## config.mk

```make
export PLATFORM = ihp-sg13g2
export DESIGN_NAME = decoder_issue_arbiter
export DESIGN_NICKNAME = d
export VERILOG_FILES = /design/src/rtl/decoder_issue_arbiter.sv
export SDC_FILE = /design/constraint.sdc
export NUM_CORES = 1
export LEC_CHECK = 0
export ABC_CLOCK_PERIOD_IN_PS = 2050
export CORE_AREA = 18 18 125 128
export CTS_CLUSTER_DIAMETER = 150
export DETAILED_ROUTE_END_ITERATION = 16
export DIE_AREA = 0 0 143 146
export DONT_BUFFER_PORTS = 1
export PLACE_DENSITY = 0.76
export SLEW_MARGIN = 10
export SYNTH_ARGS = -nofsm -noshare
export SYNTH_HDL_FRONTEND = slang
export SYNTH_SLANG_ARGS = --single-unit
export TNS_END_PERCENT = 5
```

## constraint.sdc

```tcl
create_clock -name clk -period 2.05 [get_ports clk]
set_clock_uncertainty 0.05 [all_clocks]
set_input_delay 0.205 -clock clk [delete_from_list [all_inputs] [get_ports clk]]
set_output_delay 0.205 -clock clk [all_outputs]
set_load 0.005 [all_outputs]
```

## src/rtl/decoder_issue_arbiter.sv

```systemverilog
// decoder_issue_arbiter
// Shares one non-pipelined instruction decoder between two requesters.
// Round-robin grant in IDLE, then a fixed handshake sequence:
//   IDLE -> ISSUE -> WAIT_RESULT -> RELEASE -> RETURN -> IDLE
// Only one instruction is ever in flight.
// Optional feature (macro DECODER_ISSUE_ARBITER_TIMEOUT_EN): a watchdog on
// WAIT_RESULT. If it expires, the arbiter returns an all-ones result and sets
// a sticky timeout_err flag. Without the macro, timeout_err is tied low and
// WAIT_RESULT waits indefinitely.

module decoder_issue_arbiter #(
    parameter int unsigned DATA_WIDTH = 32,
    parameter int unsigned TIMEOUT    = 64
) (
    input  logic                  clk,
    input  logic                  reset,
    input  logic [1:0]            req_dir,
    input  logic [DATA_WIDTH-1:0] req_data0,
    input  logic [DATA_WIDTH-1:0] req_data1,
    output logic [1:0]            req_ack,
    output logic [1:0]            rsp_dor,
    output logic [DATA_WIDTH-1:0] rsp_data,
    input  logic [1:0]            rsp_ack,
    output logic                  dec_dir,
    output logic [DATA_WIDTH-1:0] dec_data,
    input  logic                  dec_ack_prev,
    input  logic                  dec_dor,
    input  logic [DATA_WIDTH-1:0] dec_data_out,
    output logic                  dec_ack_next,
    output logic                  owner,
    output logic                  busy,
    output logic                  timeout_err
);

    typedef enum logic [2:0] {
        ST_IDLE        = 3'd0,
        ST_ISSUE       = 3'd1,
        ST_WAIT_RESULT = 3'd2,
        ST_RELEASE     = 3'd3,
        ST_RETURN      = 3'd4
    } state_e;

    // A zero-length watchdog or a zero-width datapath is meaningless.
    if (TIMEOUT == 0) begin : g_bad_timeout
        $error("decoder_issue_arbiter: TIMEOUT must be at least 1");
    end
    if (DATA_WIDTH == 0) begin : g_bad_width
        $error("decoder_issue_arbiter: DATA_WIDTH must be at least 1");
    end

    // Round-robin pick. A single request always wins. On a tie, the
    // requester that was not served last wins.
    function automatic logic pick_winner(input logic [1:0] req, input logic last);
        logic win;
        case (req)
            2'b01:   win = 1'b0;
            2'b10:   win = 1'b1;
            2'b11:   win = ~last;
            default: win = 1'b0;
        endcase
        return win;
    endfunction

    // Convert a requester index into its one-hot bit.
    function automatic logic [1:0] to_onehot(input logic idx);
        logic [1:0] oh;
        if (idx) begin
            oh = 2'b10;
        end else begin
            oh = 2'b01;
        end
        return oh;
    endfunction

    state_e                state_q, state_d;
    logic                  owner_q, owner_d;
    logic                  last_grant_q, last_grant_d;
    logic                  dec_dir_q, dec_dir_d;
    logic [DATA_WIDTH-1:0] dec_data_q, dec_data_d;
    logic [1:0]            req_ack_q, req_ack_d;
    logic                  dec_ack_next_q, dec_ack_next_d;
    logic [1:0]            rsp_dor_q, rsp_dor_d;
    logic [DATA_WIDTH-1:0] rsp_data_q, rsp_data_d;
    logic                  busy_q, busy_d;
    logic                  winner_s;

`ifdef DECODER_ISSUE_ARBITER_TIMEOUT_EN
    localparam int unsigned      CNT_W   = $clog2(TIMEOUT + 1);
    localparam logic [CNT_W-1:0] CNT_MAX = CNT_W'(TIMEOUT);
    localparam logic [CNT_W-1:0] CNT_ONE = CNT_W'(1);

    logic [CNT_W-1:0] cnt_q, cnt_d;
    logic [CNT_W-1:0] cnt_inc_s;
    logic             timeout_err_q, timeout_err_d;
`endif

    // Next-state and next-output logic for the issue/return sequence.
    always_comb begin
        state_d        = state_q;
        owner_d        = owner_q;
        last_grant_d   = last_grant_q;
        dec_dir_d      = dec_dir_q;
        dec_data_d     = dec_data_q;
        req_ack_d      = 2'b00;
        dec_ack_next_d = 1'b0;
        rsp_dor_d      = rsp_dor_q;
        rsp_data_d     = rsp_data_q;
        winner_s       = pick_winner(req_dir, last_grant_q);
`ifdef DECODER_ISSUE_ARBITER_TIMEOUT_EN
        cnt_d          = cnt_q;
        cnt_inc_s      = cnt_q + CNT_ONE;
        timeout_err_d  = timeout_err_q;
`endif

        case (state_q)
            ST_IDLE: begin
                if (req_dir != 2'b00) begin
                    owner_d   = winner_s;
                    dec_dir_d = 1'b1;
                    state_d   = ST_ISSUE;
                    if (winner_s) begin
                        dec_data_d = req_data1;
                    end else begin
                        dec_data_d = req_data0;
                    end
                end else begin
                    state_d = ST_IDLE;
                end
            end

            ST_ISSUE: begin
                if (dec_ack_prev) begin
                    dec_dir_d    = 1'b0;
                    req_ack_d    = to_onehot(owner_q);
                    last_grant_d = owner_q;
                    state_d      = ST_WAIT_RESULT;
`ifdef DECODER_ISSUE_ARBITER_TIMEOUT_EN
                    cnt_d        = {CNT_W{1'b0}};
`endif
                end else begin
                    dec_dir_d = 1'b1;
                end
            end

            ST_WAIT_RESULT: begin
                if (dec_dor) begin
                    rsp_data_d     = dec_data_out;
                    dec_ack_next_d = 1'b1;
                    state_d        = ST_RELEASE;
                end
`ifdef DECODER_ISSUE_ARBITER_TIMEOUT_EN
                else if (cnt_inc_s == CNT_MAX) begin
                    // The decoder never answered: hand back an all-ones
                    // result so the requester is not left hung. No
                    // dec_ack_next is sent because there is no DOR to drop.
                    cnt_d         = cnt_inc_s;
                    timeout_err_d = 1'b1;
                    rsp_data_d    = {DATA_WIDTH{1'b1}};
                    state_d       = ST_RELEASE;
                end else begin
                    cnt_d = cnt_inc_s;
                end
`else
                else begin
                    state_d = ST_WAIT_RESULT;
                end
`endif
            end

            ST_RELEASE: begin
                rsp_dor_d = to_onehot(owner_q);
                state_d   = ST_RETURN;
            end

            ST_RETURN: begin
                if (rsp_ack[owner_q]) begin
                    rsp_dor_d = 2'b00;
                    state_d   = ST_IDLE;
                end else begin
                    rsp_dor_d = to_onehot(owner_q);
                end
            end

            default: begin
                state_d   = ST_IDLE;
                dec_dir_d = 1'b0;
                rsp_dor_d = 2'b00;
            end
        endcase

        busy_d = (state_d != ST_IDLE);
    end

    // State and output registers. The asynchronous reset clears everything;
    // last_grant resets to 1 so requester 0 wins the first tie.
    always_ff @(posedge clk or negedge reset) begin
        if (!reset) begin
            state_q        <= ST_IDLE;
            owner_q        <= 1'b0;
            last_grant_q   <= 1'b1;
            dec_dir_q      <= 1'b0;
            dec_data_q     <= {DATA_WIDTH{1'b0}};
            req_ack_q      <= 2'b00;
            dec_ack_next_q <= 1'b0;
            rsp_dor_q      <= 2'b00;
            rsp_data_q     <= {DATA_WIDTH{1'b0}};
            busy_q         <= 1'b0;
        end else begin
            state_q        <= state_d;
            owner_q        <= owner_d;
            last_grant_q   <= last_grant_d;
            dec_dir_q      <= dec_dir_d;
            dec_data_q     <= dec_data_d;
            req_ack_q      <= req_ack_d;
            dec_ack_next_q <= dec_ack_next_d;
            rsp_dor_q      <= rsp_dor_d;
            rsp_data_q     <= rsp_data_d;
            busy_q         <= busy_d;
        end
    end

`ifdef DECODER_ISSUE_ARBITER_TIMEOUT_EN
    // Watchdog counter and sticky error flag. Only reset clears them.
    always_ff @(posedge clk or negedge reset) begin
        if (!reset) begin
            cnt_q         <= {CNT_W{1'b0}};
            timeout_err_q <= 1'b0;
        end else begin
            cnt_q         <= cnt_d;
            timeout_err_q <= timeout_err_d;
        end
    end

    assign timeout_err = timeout_err_q;
`else
    assign timeout_err = 1'b0;
`endif

    assign req_ack      = req_ack_q;
    assign rsp_dor      = rsp_dor_q;
    assign rsp_data     = rsp_data_q;
    assign dec_dir      = dec_dir_q;
    assign dec_data     = dec_data_q;
    assign dec_ack_next = dec_ack_next_q;
    assign owner        = owner_q;
    assign busy         = busy_q;

endmodule

```

=== Word level (Yosys, flattened, before mapping) ===
Cells that the tools add are included.

* Flip-flop bits (word level): 76
* Latch bits: 0
* Memory bits (writable): 0
* Bits in read-only memories: 0
* Input bits: 104
* Output and inout bits: 73
* Logic and storage cells: 48
* Memories: 0

* Add/sub/neg operators: 0
* Multipliers: 0
* Div/mod/pow operators: 0
* $lt $le $gt $ge: 1
* Equal/unequal tests: 7
* Shifts and indexed selects: 0
* Multiplexer cells: 19
* Bitwise operators: 2
* Reduce and logical (&&, ||, !) cells: 9

{| class="wikitable"
|+ Operator list
! operator !! number
|-
| two-way mux 32 bit || 1
|-
| one-hot mux 3 bit (5 select lines) || 1
|-
| two-way mux 1 bit || 8
|-
| two-way mux 2 bit || 4
|-
| AND reduction 2 bit || 4
|-
| == test 3 x 2 -> 1 bit (second input constant) || 2
|-
| two-way mux 3 bit || 2
|-
| one-hot mux 2 bit (3 select lines) || 1
|-
| OR reduction 3 bit || 2
|-
| == test 2 bit (second input constant) || 2
|-
| == test 3 x 1 -> 1 bit (second input constant) || 1
|-
| == test 3 bit (second input constant) || 1
|-
| logical NOT 3 bit || 1
|-
| one-hot mux 1 bit (3 select lines) || 1
|-
| nonzero test 3 bit || 1
|-
| less-than comparator 1 x 2 -> 1 bit (second input constant) || 1
|-
| inequality test 2 bit (second input constant) || 1
|-
| NOT 1 bit || 2
|-
| one-hot mux 1 bit (2 select lines) || 1
|-
| nonzero test 2 bit || 1
|}

=== Logic depth before layout (Yosys ltp) ===
Gate-level depths: netlist (run 1).

* Depth in word-level cells: 5
* Mapped depth: 6
* Mapped depth without buffers: 3

=== Worst setup path after synthesis (run 1) ===
No wires, ideal clock.

* Path kind: reg2reg
* Start: register state_q[1]
* End: register dec_data_q[0] (netlist: dec_data[0])
* Library setup time: 0.135 ns
* Arrival: 0.932 ns
* Data required time: 1.865 ns
* Setup slack: 0.934 ns
* Cell stages (with the launch flop): 6
* Buffers on the path: 2
* Clock period less this slack: 1.116 ns
* Cell sequence: dfrbpq_1 -> buf_16 -> or2_1 -> nor4_2 -> buf_8 -> a221oi_1

* Longest elaborated chain between the ends: 2

{| class="wikitable"
|+ Ends and longest elaborated chain
! what !! line !! RTL
|-
| start, declared || 75 || <nowiki>state_e state_q, state_d;</nowiki>
|-
| start signal, assigned || 209 || <nowiki>state_q <= state_d;</nowiki>
|-
| logical NOT 3 bit || 115 || <nowiki>case (state_q)</nowiki>
|-
| AND reduction 2 bit (no line) || - ||
|-
| end signal, assigned || 202 || <nowiki>dec_data_q <= {DATA_WIDTH{1'b0}};</nowiki>
|-
| end signal, assigned || 213 || <nowiki>dec_data_q <= dec_data_d;</nowiki>
|-
| end, declared || 79 || <nowiki>logic [DATA_WIDTH-1:0] dec_data_q, dec_data_d;</nowiki>
|}

Every way passes these cells.
A chain may end at the register's enable or synchronous reset.

=== Worst setup path in the final report (run 1) ===
* Start: register state_q[2]
* End: register dec_data_q[28] (netlist: dec_data[28])

Same word-level chain as after synthesis.

==> key figures, run 1 <==
Yosys
  • Number of nets produced by synthesis: 411
  • Biggest area consumer among synthesized cells: sg13g2_dfrbpq_1
  • Part of the Yosys area used for sequential elements: 60.7%
  • Count of yosys warnings during synthesis: 1
  • Count of unique library cells instantiated by Yosys: 25
  • Avg Cell Area, Syn: 20.0 um2
  • Yosys top cell area share: 60.7%
  • Flip-flop cell with the highest count after synthesis: sg13g2_dfrbpq_1
  • Cell types with the largest area share after synthesis: sg13g2_dfrbpq_1 61%, sg13g2_mux2_1 10%, sg13g2_a221oi_1 7.6%, sg13g2_inv_1 5.9%, sg13g2_a21oi_1 5.3%
  • Cells after Synth: 307
  • Synthesized cell area: 6140 um2
  • Synth Register Bits: 76

Power and ir drop
  • Switching power summed over all nets: 1.35 mW
  • Register share of total power: 56.9%
  • Peak supply drop: 7600 uV
  • Sw frac: 22.8%
  • Leakage component of the power: 280 nW
  • Power density of the placed cells: 723 nW/um2
  • Proportion of power drawn by combinational gates: 26.6%
  • Relative contribution of the clock network to total power: 16.4%
  • Cell internal power dissipation: 4.55 mW
  • Post-route total power: 5.90 mW

CTS
  • Post-CTS Setup Repair Bufs: 0
  • Number of sinks driven by the clock tree: 76
  • Root Driver: sg13g2_buf_4
  • CTS max path bufs: 2
  • Clock buffer count from CTS: 17
  • Deepest level of the CTS H-tree: 4
  • Skew-Pair Late Insertion Delay: 0.33 ns
  • Clock transition at the registers of the reported paths: 0.03 ns
  • Clock tree from TritonCTS: built

Floorplanning
  • Die width: 143 um
  • Starting density of the core: 54.4%
  • Count of inserted tapcells: 0
  • DIE AREA: 20900 um2
  • Count of pins on the block boundary: 177
  • Row Count: 28
  • Die height: 146 um
  • Area of the core: 11300 um2

Place
  • PortBufs: 0
  • HPWL Detailed: 9.75 mm
  • Total instance count after detailed placement: 310
  • Gpl congestion: 0.585

STA
  • Final Max Tran Viols: 0
  • Pins over their fanout limit: 3
  • Final cycle utilization of the critical path: 94.7%
  • Fin. Hold Viols: 0
  • Crit path time final: 1.94 ns
  • Worst slew margin relative to its limit: 68.9%
  • Pin slew with the least headroom to its limit: 0.780 ns
  • Total negative slack: 0 ns
  • Number of failing setup endpoints in the final timing report: 0
  • Unrepaired setup endpoints after global routing: false
  • Fmax: 515 MHz

Global routing
  • Global routing Metal2 resource utilization: 26.4%
  • Grt Metal4 use: 0.238%
  • Maximum number of pins on one net before global-route repair: 77
  • Number of antenna violations at the first check in global routing: 0
  • Routing layer with the top usage in global route: Metal2
  • GRT overflow: 0
  • Total routing resource utilization after global routing: 9.61%
  • First-pass GRT wire length: 21.6 mm
  • Number of global-route vias before repair: 2755
  • Metal3 global-route usage: 13.1%

Detailed routing
  • Number of violations reported at the end of detailed-routing iteration 0: 217
  • DRC: 0
  • Drt wl/cell: 34.7 um
  • Vias after detailed routing: 2790
  • Total iterations of the first detailed-routing run: 4
  • Antenna Nets Post-Route: 0
  • Total routed wirelength: 15.0 mm
  • Via density per instance: 6.46

Final layout
  • Fraction of final layout cells sized beyond drive strength 1: 4.86%
  • Final Net Count: 534
  • Antenna cell count: 0
  • Area grow syn2layout: 32.9%
  • Fin cells: 432

Worst setup path
  • Class of the most critical setup path: register to register
  • Required time at the worst-slack endpoint: 2.21 ns
  • Crit. End Element: register
  • Maximum fanout along the worst path: 8
  • Data arrival time at the worst-slack endpoint: 2.10 ns
  • Launching element type of the critical path: register
  • Setup slack, reg-to-reg: 0.11 ns

Min path
  • Type of the most critical hold path: input port to register

Run status
  • Failing checks: max-fanout violations
  • Outcome: finished, violations left

Flow run
  • Number of max-cap violations: 0
==> power groups by stage <==
stage	clock, mW	sequential [mW]	combinational, mW
floorplan	0	3.20	0.807
global placement	0	3.37	0.884
detailed placement	0	3.36	0.931
CTS	0.982	3.36	1.49
global route	1.04	3.42	1.70
finish	0.970	3.36	1.57
==> cell type report <==
cell class	count	area [um2]
repair buffers	126	1860
inverters	66	359
clock inverters	4	21.8
clock buffers	17	392
tie cells	1	7.26
flip-flops and latches	76	3720
fillers	418	3120
multi-input cells	142	1790
==> critical path, stage by stage, from the launching register on <==
cell	delay, ns
sg13g2_dfrbpq_1	0.21
sg13g2_buf_1	0.16
sg13g2_nor3_2	0.24
sg13g2_buf_1	0.24
sg13g2_buf_1	0.22
sg13g2_a21oi_1	0.14
sg13g2_a221oi_1	0.14
sg13g2_dlygate4sd3_1	0.42
==> path summary, 6_finish.rpt <==
kind,start,endpoint,depth (start not counted)
setup / recovery,state_q[2]$_DFF_PN0_,dec_data[28]$_DFFE_PN0P_,7
hold / removal,rsp_ack[1],state_q[2]$_DFF_PN0_,3
min in group asynchronous,reset,dec_data[20]$_DFFE_PN0P_,1
max in group asynchronous,reset,dec_data[8]$_DFFE_PN0P_,1
hold reg to reg,owner$_DFFE_PN0P_,req_ack[1]$_DFF_PN0_,1
setup reg to reg,state_q[2]$_DFF_PN0_,dec_data[28]$_DFFE_PN0P_,7
==> cells in the final DEF (no fill, tap or decap), drive strengths merged <==
cell type and instances:
nand2 4, or3 1, nand3 1, a22oi 3, a21oi 36, dfrbpq 76
mux2 34, nand2b 4, nand4 1, inv 70, and2 5, nor2b 3
dlygate4sd3 100, and3 1, o21ai 6, nor2 4, or2 4, nor4 1
a221oi 32, buf 43, nor3 2, tielo 1
==> stage by stage <==
step	util, %	hold WS [ns]	setup slack, ns	cell area [um2]
detailed placement	53.8	0.233	0.556	6060
CTS	71.8	-0.0579	0.181	8090
floorplan	-	0.223	0.934	6140
global placement	53.8	0.229	0.598	6060
global route	72.3	0.0144	0.00528	8160
finish	72.3	0.0214	0.108	8160
==> repair_timing <==
item                                    4_1_cts  5_1_grt
hold buffers                                 99        2
gates resized for setup                       0        0
endpoints found under the setup margin        0        0
hold endpoints to repair                    144       30
==> state kept, by name (all words and copies together), names as in the netlist <==
name,cells
rsp_data,32
last_grant_q,1
dec_ack_next,1
state_q,3
owner,1
busy,1
rsp_dor,2
dec_dir,1
req_ack,2
dec_data,32
==> logic make-up (layout without fill, tap and decap cells) <==
family,after synthesis,after routing,share of synthesized area (%)
compound gates,77,77,14.3
other cells,1,1,0.118
simple gates,31,31,4.82
mux,34,34,10.1
buf+inv,88,213,10.0
flops,76,76,60.7
==> routing by layer <==
| metal | part of all wire [%] | vias to the layer above | wire (um) |
|---|---|---|---|
| Metal1 | - | 1355 | - |
| Metal2 | 56 | 1305 | 8420 |
| Metal3 | 39 | 130 | 5800 |
| Metal4 | 5.2 | 0 | 773 |
| Metal5 | 0 | - | 0 |
==> cell usage after synthesis, types with 3 or more instances <==
cell type        count
sg13g2_a22oi_1       3
sg13g2_nand2_1       4
sg13g2_buf_1        13
sg13g2_and2_1        5
sg13g2_dfrbpq_1     76
sg13g2_nand2b_1      4
sg13g2_inv_1        66
sg13g2_buf_2         5
sg13g2_nor2b_1       3
sg13g2_nor2_1        4
sg13g2_buf_8         3
sg13g2_a21oi_1      36
sg13g2_a221oi_1     32
sg13g2_or2_1         4
sg13g2_mux2_1       34
sg13g2_o21ai_1       6
Note: power is estimated with default switching activity, not from simulation.
==> run 2, diff against run 1 <==
--- a/config.mk
+++ b/config.mk
@@ -6,10 +6,10 @@
 export NUM_CORES = 1
 export LEC_CHECK = 0
 export ABC_CLOCK_PERIOD_IN_PS = 2050
-export CORE_AREA = 18 18 125 128
+export CORE_AREA = 18 18 120 133
 export CTS_CLUSTER_DIAMETER = 150
 export DETAILED_ROUTE_END_ITERATION = 16
-export DIE_AREA = 0 0 143 146
+export DIE_AREA = 0 0 138 151
 export DONT_BUFFER_PORTS = 1
 export PLACE_DENSITY = 0.76
 export SLEW_MARGIN = 10
==> key figures, run 2 (synthesis results as in run 1) <==
Min path
  • Type of the most critical hold path: input port to register
  • Hold Crit Depth: 3 (unchanged)

STA
  • Unrepaired setup endpoints after global routing: false
  • Total negative slack: 0 ns (unchanged)
  • Fmax: 527 MHz (+2.3%)
  • Number of failing setup endpoints in the final timing report: 0 (unchanged)
  • Worst slew margin relative to its limit: 79.7% (+11 points)
  • Final cycle utilization of the critical path: 92.6% (-2.1 points)
  • Pin slew with the least headroom to its limit: 0.509 ns (-0.270 ns)
  • Crit path time final: 1.90 ns (-0.0430 ns)
  • Pins over their fanout limit: 3 (unchanged)
  • Final Max Tran Viols: 0 (unchanged)
  • Fin. Hold Viols: 0 (unchanged)

Worst setup path
  • Required time at the worst-slack endpoint: 2.21 ns (about the same)
  • Class of the most critical setup path: register to register
  • Data arrival time at the worst-slack endpoint: 2.06 ns (-0.04 ns)
  • Launching element type of the critical path: register
  • Maximum fanout along the worst path: 8 (unchanged)
  • Crit. End Element: register
  • Count of cells along the worst register-to-register path: 6 (-1)
  • Setup slack, reg-to-reg: 0.15 ns (+0.04 ns)

Power and ir drop
  • Peak supply drop: 8720 uV (+15%)
  • Leakage component of the power: 299 nW (+7.0%)
  • Power density of the placed cells: 726 nW/um2 (+0.41%)

CTS
  • Skew-Pair Late Insertion Delay: 0.33 ns (about the same)
  • Deepest level of the CTS H-tree: 4 (unchanged)
  • CTS max path bufs: 2 (unchanged)
  • Root Driver: sg13g2_buf_4
  • Clock transition at the registers of the reported paths: 0.03 ns (about the same)
  • Clock tree from TritonCTS: built
  • Post-CTS Setup Repair Bufs: 0 (unchanged)
  • Number of cells upsized or downsized after cts: 0 (unchanged)
  • Clock buffer count from CTS: 17 (unchanged)
  • Number of hold buffers added after CTS: 99 (unchanged)
  • Number of sinks driven by the clock tree: 76 (unchanged)

Global routing
  • Number of global-route vias before repair: 2943 (+6.8%)
  • Total routing resource utilization after global routing: 10.4% (+0.81 points)
  • Number of antenna violations at the first check in global routing: 0 (unchanged)
  • Maximum number of pins on one net before global-route repair: 77 (unchanged)
  • First-pass GRT wire length: 23.1 mm (+6.9%)
  • GRT overflow: 0 (unchanged)

Place
  • HPWL Detailed: 9.64 mm (-1.2%)
  • Gpl congestion: 0.574 (-1.9%)
  • PortBufs: 0 (unchanged)
  • Total instance count after detailed placement: 312 (+0.65%)

Floorplanning
  • Area of the core: 11500 um2 (+2.3%)
  • DIE AREA: 20800 um2 (-0.19%)
  • Count of pins on the block boundary: 177 (unchanged)
  • Die width: 138 um (-3.5%)
  • Count of inserted tapcells: 0 (unchanged)
  • Die height: 151 um (+3.4%)
  • Row Count: 30 (+7.1%)
  • Starting density of the core: 53.2% (-1.2 points)

Final layout
  • Area used by sequential logic in the layout: 3720 um2 (unchanged)
  • Fraction of final layout cells sized beyond drive strength 1: 4.61% (-0.25 points)
  • Most frequent cells in the layout: 100 x sg13g2_dlygate4sd3_1, 76 x sg13g2_dfrbpq_1, 70 x sg13g2_inv_1
  • Count of filler cells inserted in the layout: 425 (+1.7%)
  • Fin cells: 434 (+0.46%)
  • Antenna cell count: 0 (unchanged)
  • Final Net Count: 536 (+0.37%)
  • Area of the multi-input gates: 1790 um2 (unchanged)
  • Leading cell type in the layout, fill and taps excluded: sg13g2_dlygate4sd3_1
  • Area grow syn2layout: 33.1%

Detailed routing
  • Antenna Nets Post-Route: 0 (unchanged)
  • DRC: 0 (unchanged)
  • Vias after detailed routing: 2831 (+1.5%)
  • Total routed wirelength: 15.9 mm (+5.9%)
  • Number of violations reported at the end of detailed-routing iteration 0: 223 (+2.8%)
  • Via density per instance: 6.52 (+1.0%)
  • Drt wl/cell: 36.6 um (+5.4%)
  • Total iterations of the first detailed-routing run: 4 (unchanged)

Run status
  • Failing checks: max-fanout violations
  • Outcome: finished, violations left

Flow run
  • Number of max-cap violations: 0 (unchanged)
run 2: cell types whose count changed in the layout (fill, tap and decap cells not counted):
cell	change
sg13g2_buf_2	-1
sg13g2_buf_1	+3
run 2: path summary, 6_finish.rpt:
path / from / to
max: state_q[1]$_DFF_PN0_ / dec_data[23]$_DFFE_PN0P_
min: dec_ack_prev / state_q[0]$_DFF_PN0_
max reg2reg: state_q[1]$_DFF_PN0_ / dec_data[23]$_DFFE_PN0P_
min reg2reg: owner$_DFFE_PN0P_ / req_ack[1]$_DFF_PN0_
max in group asynchronous: reset / rsp_data[17]$_DFFE_PN0P_
min in group asynchronous: reset / dec_data[16]$_DFFE_PN0P_
run 2: area by class of cell:
cell class,instances,share of cell area (%)
flip-flops and latches,76,45.6
repair buffers,128,22.9
multi-input cells,142,21.9
clock buffers,17,4.80
inverters,66,4.40
clock inverters,4,0.267
tie cells,1,0.0888
run 2: per-stage QoR:
stage | instance area, um2 | setup WS, ns | total power [mW] | hold slack, ns | util [%]
after global placement | 6080 | 0.685 | 4.25 | 0.211 | 52.7
after global routing | 8170 | 0.0480 | 6.21 | 0.00504 | 70.8
after CTS | 8110 | 0.256 | 5.83 | -0.0666 | 70.3
final | 8170 | 0.151 | 5.93 | 0.0223 | 70.8
after detailed placement | 6080 | 0.630 | 4.29 | 0.210 | 52.7
after floorplan | 6140 | 0.934 | 4.00 | 0.223 | -
run 2: power breakdown:
part           switching (mW)  internal, mW
registers               0.370          2.97
logic                   0.631         0.985
clock network           0.377         0.593
total                    1.38          4.55
run 2: metal layers:
layer / global-route usage, % / wire length [um] / share of wire [%] / vias up
Metal1: - / - / - / 1362
Metal2: 27.2 / 8160 / 51 / 1340
Metal3: 15.3 / 6850 / 43 / 129
Metal4: 1.10 / 881 / 5.5 / 0
Metal5: 0 / 0 / 0 / -
run 2: worst max-delay path: stages (launching register included):
cell,delay [ns]
sg13g2_dfrbpq_1,0.21
sg13g2_buf_1,0.14
sg13g2_or2_1,0.15
sg13g2_nor4_2,0.36
sg13g2_buf_1,0.27
sg13g2_a221oi_1,0.17
sg13g2_dlygate4sd3_1,0.42
==> run 3, diff against run 2 <==
--- a/config.mk
+++ b/config.mk
@@ -12,6 +12,7 @@
 export DIE_AREA = 0 0 138 151
 export DONT_BUFFER_PORTS = 1
 export PLACE_DENSITY = 0.76
+export REMOVE_ABC_BUFFERS = 1
 export SLEW_MARGIN = 10
 export SYNTH_ARGS = -nofsm -noshare
 export SYNTH_HDL_FRONTEND = slang
==> key figures, run 3 (synthesis results as in run 1) <==
Run status
  • Outcome: finished, violations left
  • Failing checks: max-fanout violations

CTS
  • Skew-Pair Late Insertion Delay: 0.33 ns (about the same)
  • Deepest level of the CTS H-tree: 4 (unchanged)
  • Number of cells upsized or downsized after cts: 0 (unchanged)
  • Clock transition at the registers of the reported paths: 0.04 ns (about the same)
  • Root Driver: sg13g2_buf_4
  • CTS max path bufs: 2 (unchanged)
  • Clock buffer count from CTS: 17 (unchanged)
  • Number of sinks driven by the clock tree: 76 (unchanged)
  • Clock tree from TritonCTS: built

Detailed routing
  • Drt wl/cell: 39.8 um (+8.7%)
  • Via density per instance: 6.83 (+4.8%)
  • Total iterations of the first detailed-routing run: 5 (+1)
  • Number of violations reported at the end of detailed-routing iteration 0: 228 (+2.2%)
  • Antenna Nets Post-Route: 0 (unchanged)
  • DRC: 0 (unchanged)
  • Vias after detailed routing: 2986 (+5.5%)
  • Total routed wirelength: 17.4 mm (+9.4%)

Worst setup path
  • Cell family contributing the most delay on the critical path: buffers and inverters
  • Dominant cell type by count on the critical path: sg13g2_buf_1
  • Worst stage delay on the critical path: 0.43 ns (about the same)
  • Critical path cell sequence: buf_1 -> nor3_2 -> buf_1 -> buf_1 -> buf_1 -> a21oi_1 -> a221oi_1 -> dlygate4sd3_1
  • Crit. End Element: register
  • Class of the most critical setup path: register to register
  • Crit path max-delay cell type: sg13g2_dlygate4sd3_1
  • Data arrival time at the worst-slack endpoint: 2.20 ns (+0.14 ns)
  • Crit path buf inv count: 5 (+2)
  • Launching element type of the critical path: register
  • Maximum fanout along the worst path: 8 (unchanged)
  • Required time at the worst-slack endpoint: 2.22 ns (about the same)

Floorplanning
  • DIE AREA: 20800 um2 (unchanged)
  • Row Count: 30 (unchanged)
  • Count of pins on the block boundary: 177 (unchanged)
  • Die height: 151 um (unchanged)
  • Area of the core: 11500 um2 (unchanged)
  • Count of inserted tapcells: 0 (unchanged)
  • Starting density of the core: 53.2% (unchanged)
  • Die width: 138 um (unchanged)

STA
  • Fin. Hold Viols: 0 (unchanged)
  • Final Max Tran Viols: 0 (unchanged)
  • Final cycle utilization of the critical path: 99.2% (+6.6 points)
  • Worst slew margin relative to its limit: 71.0% (-8.7 points)
  • Pins over their fanout limit: 3 (unchanged)
  • Pin slew with the least headroom to its limit: 0.727 ns (+0.218 ns)
  • Fmax: 491 MHz (-6.7%)
  • Crit path time final: 2.03 ns (+0.136 ns)
  • Worst path setup slack after routing: 0.0154 ns (-0.136 ns)
  • Total negative slack: 0 ns (unchanged)
  • Number of failing setup endpoints in the final timing report: 0 (unchanged)
  • Unrepaired setup endpoints after global routing: true

Final layout
  • Fraction of final layout cells sized beyond drive strength 1: 4.81% (+0.20 points)
  • Area grow syn2layout: 33.5%
  • Most frequent cells in the layout: 100 x sg13g2_dlygate4sd3_1, 76 x sg13g2_dfrbpq_1, 70 x sg13g2_inv_1
  • Count of filler cells inserted in the layout: 451 (+6.1%)
  • Leading cell type in the layout, fill and taps excluded: sg13g2_dlygate4sd3_1
  • Antenna cell count: 0 (unchanged)
  • Final Net Count: 539 (+0.56%)

Power and ir drop
  • Power density of the placed cells: 734 nW/um2 (+1.1%)
  • Leakage component of the power: 293 nW (-2.0%)
  • Sw frac: 24.1% (+0.85 points)
  • Peak supply drop: 5720 uV (-34%)
  • Cell internal power dissipation: 4.56 mW (+0.28%)
  • Register share of total power: 55.9% (-0.5 points)
  • Relative contribution of the clock network to total power: 16.4% (about the same)
  • Post-route total power: 6.01 mW (+1.4%)
  • Proportion of power drawn by combinational gates: 27.7% (+0.5 points)
  • Switching power summed over all nets: 1.45 mW (+5.1%)

Flow run
  • Number of max-cap violations: 0 (unchanged)

Global routing
  • First-pass GRT wire length: 24.6 mm (+6.6%)
  • Maximum number of pins on one net before global-route repair: 77 (unchanged)
  • Number of global-route vias before repair: 2960 (+0.58%)
  • GRT overflow: 0 (unchanged)
  • Total routing resource utilization after global routing: 11.1% (+0.73 points)
  • Number of antenna violations at the first check in global routing: 0 (unchanged)

Min path
  • Type of the most critical hold path: input port to register

Place
  • Setup slack at placement: 0.464 ns (-0.166 ns)
  • Gpl congestion: 0.599 (+4.4%)
  • HPWL Detailed: 10.3 mm (+6.9%)
  • PortBufs: 0 (unchanged)
-- run 3: cell type report --
| class | count | area, um2 | area share, % |
|---|---|---|---|
| inverters | 66 | 359 | 4.39 |
| clock inverters | 4 | 21.8 | 0.266 |
| repair buffers | 131 | 1900 | 23.2 |
| tie cells | 1 | 7.26 | 0.0886 |
| clock buffers | 17 | 392 | 4.78 |
| multi-input cells | 142 | 1790 | 21.9 |
| flip-flops and latches | 76 | 3720 | 45.4 |
-- run 3: layer usage --
metal	global-route usage (%)	share of wire, %	wire [um]	vias up
Metal3	16.9	46	7910	140
Metal5	0	0	0	-
Metal2	29.0	49	8480	1482
Metal1	-	-	-	1364
Metal4	0.633	5.7	986	0
-- run 3: repair_timing --
action | CTS | global route
setup endpoints to repair | 0 | 23
endpoints found under the hold margin | 143 | 50
setup buffers | 0 | 2
hold buffers | 99 | 2
-- run 3: path summary, 6_finish.rpt --
path / from / endpoint / slack (ns) / cells past startpoint
max: state_q[2]$_DFF_PN0_ / dec_data[27]$_DFFE_PN0P_ / 0.02 / 8
min: rsp_ack[1] / state_q[2]$_DFF_PN0_ / 0.02 / 3
max reg2reg: state_q[2]$_DFF_PN0_ / dec_data[27]$_DFFE_PN0P_ / 0.02 / 8
min reg2reg: owner$_DFFE_PN0P_ / req_ack[1]$_DFF_PN0_ / 0.23 / 1
max in group asynchronous: reset / rsp_data[3]$_DFFE_PN0P_ / 0.96 / 1
min in group asynchronous: reset / dec_data[13]$_DFFE_PN0P_ / 0.06 / 1
-- run 3: power by group through the flow --
stage	logic, mW	registers, mW	clock network (mW)
final	1.67	3.36	0.985
after global routing	1.80	3.43	1.07
after CTS	1.52	3.36	0.996
after detailed placement	0.959	3.37	0
after global placement	0.900	3.37	0
after floorplan	0.677	3.22	0
-- run 3: metrics by stage --
| stage | utilization [%] | hold slack, ns | cells | cell area (um2) |
|---|---|---|---|---|
| 4_1_cts | 70.3 | -0.0678 | 433 | 8120 |
| 5_1_grt | 71.0 | 0.00226 | 437 | 8190 |
| 2_1_floorplan | - | 0.223 | 285 | 5880 |
| 3_5_place_dp | 52.7 | 0.220 | 313 | 6090 |
| 3_3_place_gp | 52.7 | 0.209 | 313 | 6090 |
| 6_report | 71.0 | 0.0223 | 437 | 8190 |
-- run 3: worst register-to-register path: stages (launching register included) --
cell and delay (ns):
sg13g2_dfrbpq_1 0.21, sg13g2_buf_1 0.16, sg13g2_nor3_2 0.14, sg13g2_buf_1 0.17, sg13g2_buf_1 0.21, sg13g2_buf_1 0.23
sg13g2_a21oi_1 0.15, sg13g2_a221oi_1 0.17, sg13g2_dlygate4sd3_1 0.43
